## src/rtl/srambank_arbiter_2p.sv

```systemverilog
// Two-port round-robin arbiter/sequencer in front of a single 1-cycle-read SRAM bank.
// Optional performance counters are enabled by defining SRAMARB_PERFCNT_EN.
module srambank_arbiter_2p #(
  parameter int AW = 10,
  parameter int DW = 48
) (
  input  logic          clk,
  input  logic          reset_n,
  input  logic          req0_valid,
  output logic          req0_ready,
  input  logic          req0_we,
  input  logic [AW-1:0] req0_addr,
  input  logic [DW-1:0] req0_wd,
  output logic          rsp0_valid,
  output logic [DW-1:0] rsp0_rdata,
  input  logic          req1_valid,
  output logic          req1_ready,
  input  logic          req1_we,
  input  logic [AW-1:0] req1_addr,
  input  logic [DW-1:0] req1_wd,
  output logic          rsp1_valid,
  output logic [DW-1:0] rsp1_rdata,
  output logic          sram_banksel,
  output logic          sram_read,
  output logic          sram_write,
  output logic [AW-1:0] sram_address,
  output logic [DW-1:0] sram_wd,
`ifdef SRAMARB_PERFCNT_EN
  output logic [15:0]   perf_gnt0,
  output logic [15:0]   perf_gnt1,
  output logic [15:0]   perf_conflict,
`endif
  input  logic [DW-1:0] sram_dataout
);

  typedef enum logic {PORT0 = 1'b0, PORT1 = 1'b1} port_e;

  logic  r_en;
  port_e r_last_grant;
  logic  r_rd_pend;
  port_e r_rd_tag;

  logic  w_gnt0;
  logic  w_gnt1;
  logic  w_we;

  // On contention the port that did not win last time gets the bank.
  always_comb begin
    w_gnt0 = r_en & req0_valid & (~req1_valid | (r_last_grant == PORT1));
    w_gnt1 = r_en & req1_valid & (~req0_valid | (r_last_grant == PORT0));
    w_we   = w_gnt0 ? req0_we : (w_gnt1 ? req1_we : 1'b0);
  end

  always_comb begin
    req0_ready   = w_gnt0;
    req1_ready   = w_gnt1;
    sram_banksel = w_gnt0 | w_gnt1;
    sram_write   = sram_banksel & w_we;
    sram_read    = sram_banksel & ~w_we;
    sram_address = '0;
    sram_wd      = '0;
    if (w_gnt0) begin
      sram_address = req0_addr;
      sram_wd      = req0_wd;
    end else if (w_gnt1) begin
      sram_address = req1_addr;
      sram_wd      = req1_wd;
    end
  end

  always_comb begin
    rsp0_valid = r_rd_pend & (r_rd_tag == PORT0);
    rsp1_valid = r_rd_pend & (r_rd_tag == PORT1);
    rsp0_rdata = rsp0_valid ? sram_dataout : '0;
    rsp1_rdata = rsp1_valid ? sram_dataout : '0;
  end

  always_ff @(posedge clk or negedge reset_n) begin
    if (!reset_n) begin
      r_en         <= 1'b0;
      r_last_grant <= PORT1;
      r_rd_pend    <= 1'b0;
      r_rd_tag     <= PORT0;
    end else begin
      r_en      <= 1'b1;
      r_rd_pend <= sram_read;
      if (sram_banksel) begin
        r_last_grant <= w_gnt1 ? PORT1 : PORT0;
      end
      if (sram_read) begin
        r_rd_tag <= w_gnt1 ? PORT1 : PORT0;
      end
    end
  end

`ifdef SRAMARB_PERFCNT_EN
  logic [15:0] r_gnt0;
  logic [15:0] r_gnt1;
  logic [15:0] r_conflict;

  always_ff @(posedge clk or negedge reset_n) begin
    if (!reset_n) begin
      r_gnt0     <= '0;
      r_gnt1     <= '0;
      r_conflict <= '0;
    end else begin
      if (w_gnt0 && (r_gnt0 != '1)) r_gnt0 <= r_gnt0 + 16'd1;
      if (w_gnt1 && (r_gnt1 != '1)) r_gnt1 <= r_gnt1 + 16'd1;
      if (r_en && req0_valid && req1_valid && (r_conflict != '1)) r_conflict <= r_conflict + 16'd1;
    end
  end

  always_comb begin
    perf_gnt0     = r_gnt0;
    perf_gnt1     = r_gnt1;
    perf_conflict = r_conflict;
  end
`endif

endmodule

```

## config.mk

```make
export PLATFORM = asap7
export DESIGN_NAME = srambank_arbiter_2p
export DESIGN_NICKNAME = d
export VERILOG_FILES = /design/src/rtl/srambank_arbiter_2p.sv
export SDC_FILE = /design/constraint.sdc
export NUM_CORES = 1
export LEC_CHECK = 0
export BUFFER_PORTS_ARGS = -buffer_cell BUFx2_ASAP7_75t_R
export CAP_MARGIN = 20
export CORE_AREA = 1 1 10.5 10.7
export CORNER = BC
export DETAILED_ROUTE_END_ITERATION = 7
export DIE_AREA = 0 0 11.5 11.7
export GPL_ROUTABILITY_DRIVEN = 0
export PLACE_DENSITY = 0.76
export REMOVE_ABC_BUFFERS = 1
export SYNTH_ARGS = -nofsm -noshare
export SYNTH_HDL_FRONTEND = slang
export SYNTH_SLANG_ARGS = --single-unit
```

## constraint.sdc

```tcl
# times in ps, capacitances in fF
create_clock -name clk -period 420 [get_ports clk]
set_input_delay 84 -clock clk [delete_from_list [all_inputs] [get_ports clk]]
set_output_delay 84 -clock clk [all_outputs]
set_load 1 [all_outputs]
```

After elaboration in Yosys (flattened, before gate mapping):

Index checks and enable logic that the tools add are counted.
W data, S select, Z words.

* flip-flop bits (word level): 4
* input port bits: 170

* muxes and demuxes: 9
* bitwise operators: 16

Operator list (count)
* $mux W48: 4
* $mux W10: 2
* $and A1 B1 Y1: 8
* $not A1 Y1: 5
* $mux W1: 3
* $or A1 B1 Y1: 3

Depth between registers and ports, before layout:

* depth in word-level cells: 7
* gate-level depth with buffers: 5

Least setup slack after synthesis:

No wires, ideal clock.

* kind: input to output
* start: input port req1_valid
* end: output port sram_address[9]
* arrival time: 162.8 ps
* data required time: 336.0 ps
* setup slack: 173.2 ps
* stages: 4
* path buffers: 1
* path through: NAND2x1 AND3x4 BUFx2 AO22x1

* word-level cells in the longest chain between the ends: 4
* elaborated cells between the ends (all ways): 7
* classes of those cells: mux: 2; bitwise: 5

RTL lines
* from (decl): line 16 `input logic req1_valid,`
* $and A1 B1 Y1 / $not A1 Y1 (equally long branches): line 50, 49
* $and A1 B1 Y1 / $or A1 B1 Y1 (equally long branches): line 50, 49
* $mux W10 / $and A1 B1 Y1 (equally long branches): line 65, 49
* $mux W10 (*): line 62 `if (w_gnt0) begin`
* to (decl): line 26 `output logic [AW-1:0] sram_address,`

Mark *: on every way between the ends. The rest lies on a longest branch, timed or not.

Worst setup path in the final report:

* start: input port req0_valid
* end: output port sram_write

* word-level cells in the longest chain between the ends: 6
* elaborated cells between the ends (all ways): 9
* classes of those cells: mux: 2; bitwise: 7

RTL lines
* from (decl): line 9 `input logic req0_valid,`
* $not A1 Y1: line 50 `w_gnt1 = r_en & req1_valid & (~req0_valid | (r_last_grant == PORT0));`
* $or A1 B1 Y1: line 50
* $and A1 B1 Y1: line 50
* $mux W1 (2 in a row): line 51 `w_we = w_gnt0 ? req0_we : (w_gnt1 ? req1_we : 1'b0);`
* $and A1 B1 Y1 (*): line 58 `sram_write = sram_banksel & w_we;`
* to (decl): line 25 `output logic sram_write,`

Marked as above.

==> flow_summary.json <==
{
  "fin_crit_ps": 342,
  "reg2reg_to": "r_rd_tag",
  "final_cell_mix": "333 x BUFx2, 58 x AO22x2, 50 x AND2x2",
  "drc": 0,
  "worst-slew-pin-transition_ps": 218,
  "busiest_layer": "M3",
  "wire_per_inst_um": 2.06,
  "combinationalPowerShare_pct": 82.2,
  "clockBufferDepth": 2,
  "first_pass_iters": 4,
  "p_sw_mw": 0.0618,
  "core_um2": 89.3,
  "synth-seq-cells": 4,
  "grt.total_usage_pct": 10.4,
  "synthSimpleGateAreaFrac_pct": 39.6,
  "ys_seq_area_share_pct": 6.53,
  "die_y_um": 11.7,
  "via_per_inst": 5.92,
  "netlist_instances": 210,
  "ys_types": 21,
  "root_buffer": "BUFx2",
  "use_m3_pct": 19.0,
  "totalWireLength_mm": 1.22,
  "synth_fa_ha_area_share_pct": 0,
  "drt_iter0_drc": 69,
  "ys.warnings.count": 1,
  "crit_slowest_cell": "OA211x2",
  "path_delay_family": "compound AO/OA/AOI/OAI gates",
  "critPathMaxFanout": 62,
  "rsz0062_at_grt": "no",
  "leakage_nw": 30.3,
  "maxCapViolations": 0,
  "switching_share_pct": 37.5,
  "cts_setup_buffers": 0,
  "final_common_cell": "BUFx2",
  "rr_startpoint": "r_en",
  "max-vdd-ir-drop_mv": 1.04,
  "cp.required_ps": 336,
  "timing.critical_path.mode_cell": "BUFx2",
  "worst-endpoint-arrival_ps": 258,
  "max_stage_delay_ps": 67,
  "grt_pass1_vias": 3449,
  "slew_headroom_pct": 31.9,
  "fin_skew_ps": 0.758,
  "clock_sinks": 4,
  "clock.fmax_mhz": 2920,
  "worst_hold_path_type": "in -> async",
  "cp.buffers_inverters": 3,
  "synth_compound_area_share_pct": 40.0,
  "worstSetupEndpointType": "output port",
  "drive_above_1_share_pct": 86.3,
  "num_rows": 35,
  "r2r_slack_ps": 237,
  "final_hold_viol_count": 0,
  "slew_viol_final": 0,
  "critPathKind": "in -> out",
  "clock_power_share_pct": 9.1,
  "overflow": 0,
  "syn2layout_area_growth_pct": 103,
  "seq_power_share_pct": 8.7,
  "dp_hpwl_mm": 1.11,
  "start_util_pct": 26.0,
  "num_antenna_cells": 0,
  "post-route-util_pct": 52.7,
  "synth_comb_area_leader": "compound AO/OA/AOI/OAI gates",
  "grt_pass1_wl_mm": 1.79,
  "synth_area_per_cell_um2": 0.111,
  "intPower_mw": 0.103,
  "use_m2_pct": 17.9,
  "vias": 3493,
  "ant_nets": 0,
  "cp-startpoint": "req0_valid",
  "setup_violations": 0,
  "setup-tns-final_ps": 0,
  "status": "complete, no violations",
  "die-area_um2": 135,
  "io_buffers": 330,
  "cts_made_buffers": 3,
  "die_x_um": 11.5,
  "use_m4_pct": 10.1,
  "postCtsHoldBufs": 0,
  "nNetsFinal": 692,
  "crit_chain": "BUFx2 > INVx1 > OA211x2 > AO22x2 > BUFx2",
  "grt_max_degree": 63,
  "cts_tree": "built",
  "synthesis.area_um2": 23.2,
  "power.density_nw_per_um2": 3500,
  "clk_pin_slew_ps": 7,
  "synth_xor_area_share_pct": 0,
  "htreeDepth": 1,
  "rr_worst_depth": 3,
  "crit_path_start_kind": "input pin",
  "clock_latency_ps": 25,
  "ctsResizeCount": 0,
  "period_share_pct": 81.5,
  "pin_count": 331
}
[state kept, by name (all words and copies together), names as in the netlist]
signal        count
r_rd_pend         1
r_rd_tag          1
r_last_grant      1
r_en              1
[area by class of cell]
type,count,area [µm²]
fill,532,42.2
timing repair buffer,332,24.2
multi-input combinational,168,18.5
tap,70,2.04
sequential,4,1.52
inverter,8,0.379
clock buffer,3,0.219
tie,5,0.219
[cell families after synthesis]
family	count (synthesis)
simple gates	103
compound gates	65
buf+inv	37
flops	4
other cells	1
[per-stage QoR]
step	total power [mW]	cells	area, µm²	setup slack, ps	hold WS (ps)
after detailed placement	0.151	587	46.9	88.7	54.6
after CTS	0.166	590	47.1	88.7	53.0
after floorplan	0.0735	185	20.6	37.3	52.0
after global routing	0.172	590	47.1	74.3	52.1
after global placement	0.150	587	46.9	92.1	54.1
final	0.165	590	47.1	77.7	53.3
[synth_stat cells, drive strengths merged]
master     count  area, µm²
AND2          50       4.37
AND3          50       4.49
AO21           1     0.0875
AO22          59       8.59
AO221          1      0.160
BUF           29       2.80
DFFASRHQN      4       1.52
INV            8      0.379
NAND2          1     0.0875
NAND3          1      0.160
NOR2           1     0.0875
OA21           1      0.102
OA211          2      0.233
OAI21          1      0.117
TIEHI          1     0.0437
[per-layer routing]
layer / share of wire, % / wire length [µm]
M5: 8.9 / 108
M6: 0 / 0
M2: 27 / 331
M4: 24 / 289
M3: 40 / 488
M7: 0 / 0
[power groups by stage]
stage	Clock, mW	Sequential, mW	Combinational [mW]
floorplan	0	0.0191	0.0544
global placement	0	0.0145	0.135
detailed placement	0	0.0145	0.137
CTS	0.0151	0.0144	0.137
global route	0.0161	0.0144	0.142
finish	0.0149	0.0143	0.135
[worst max-delay path by stage]
stage               cells after the start            end  slack [ps]
floorplan                               2  rsp1_rdata[0]          37
global placement                        5    sram_wd[43]          92
detailed placement                      5    sram_wd[45]          89
CTS                                     5    sram_wd[45]          89
global route                            5    sram_wd[43]          74
finish                                  5     sram_write          78
Power figures use the tool's default switching activity.
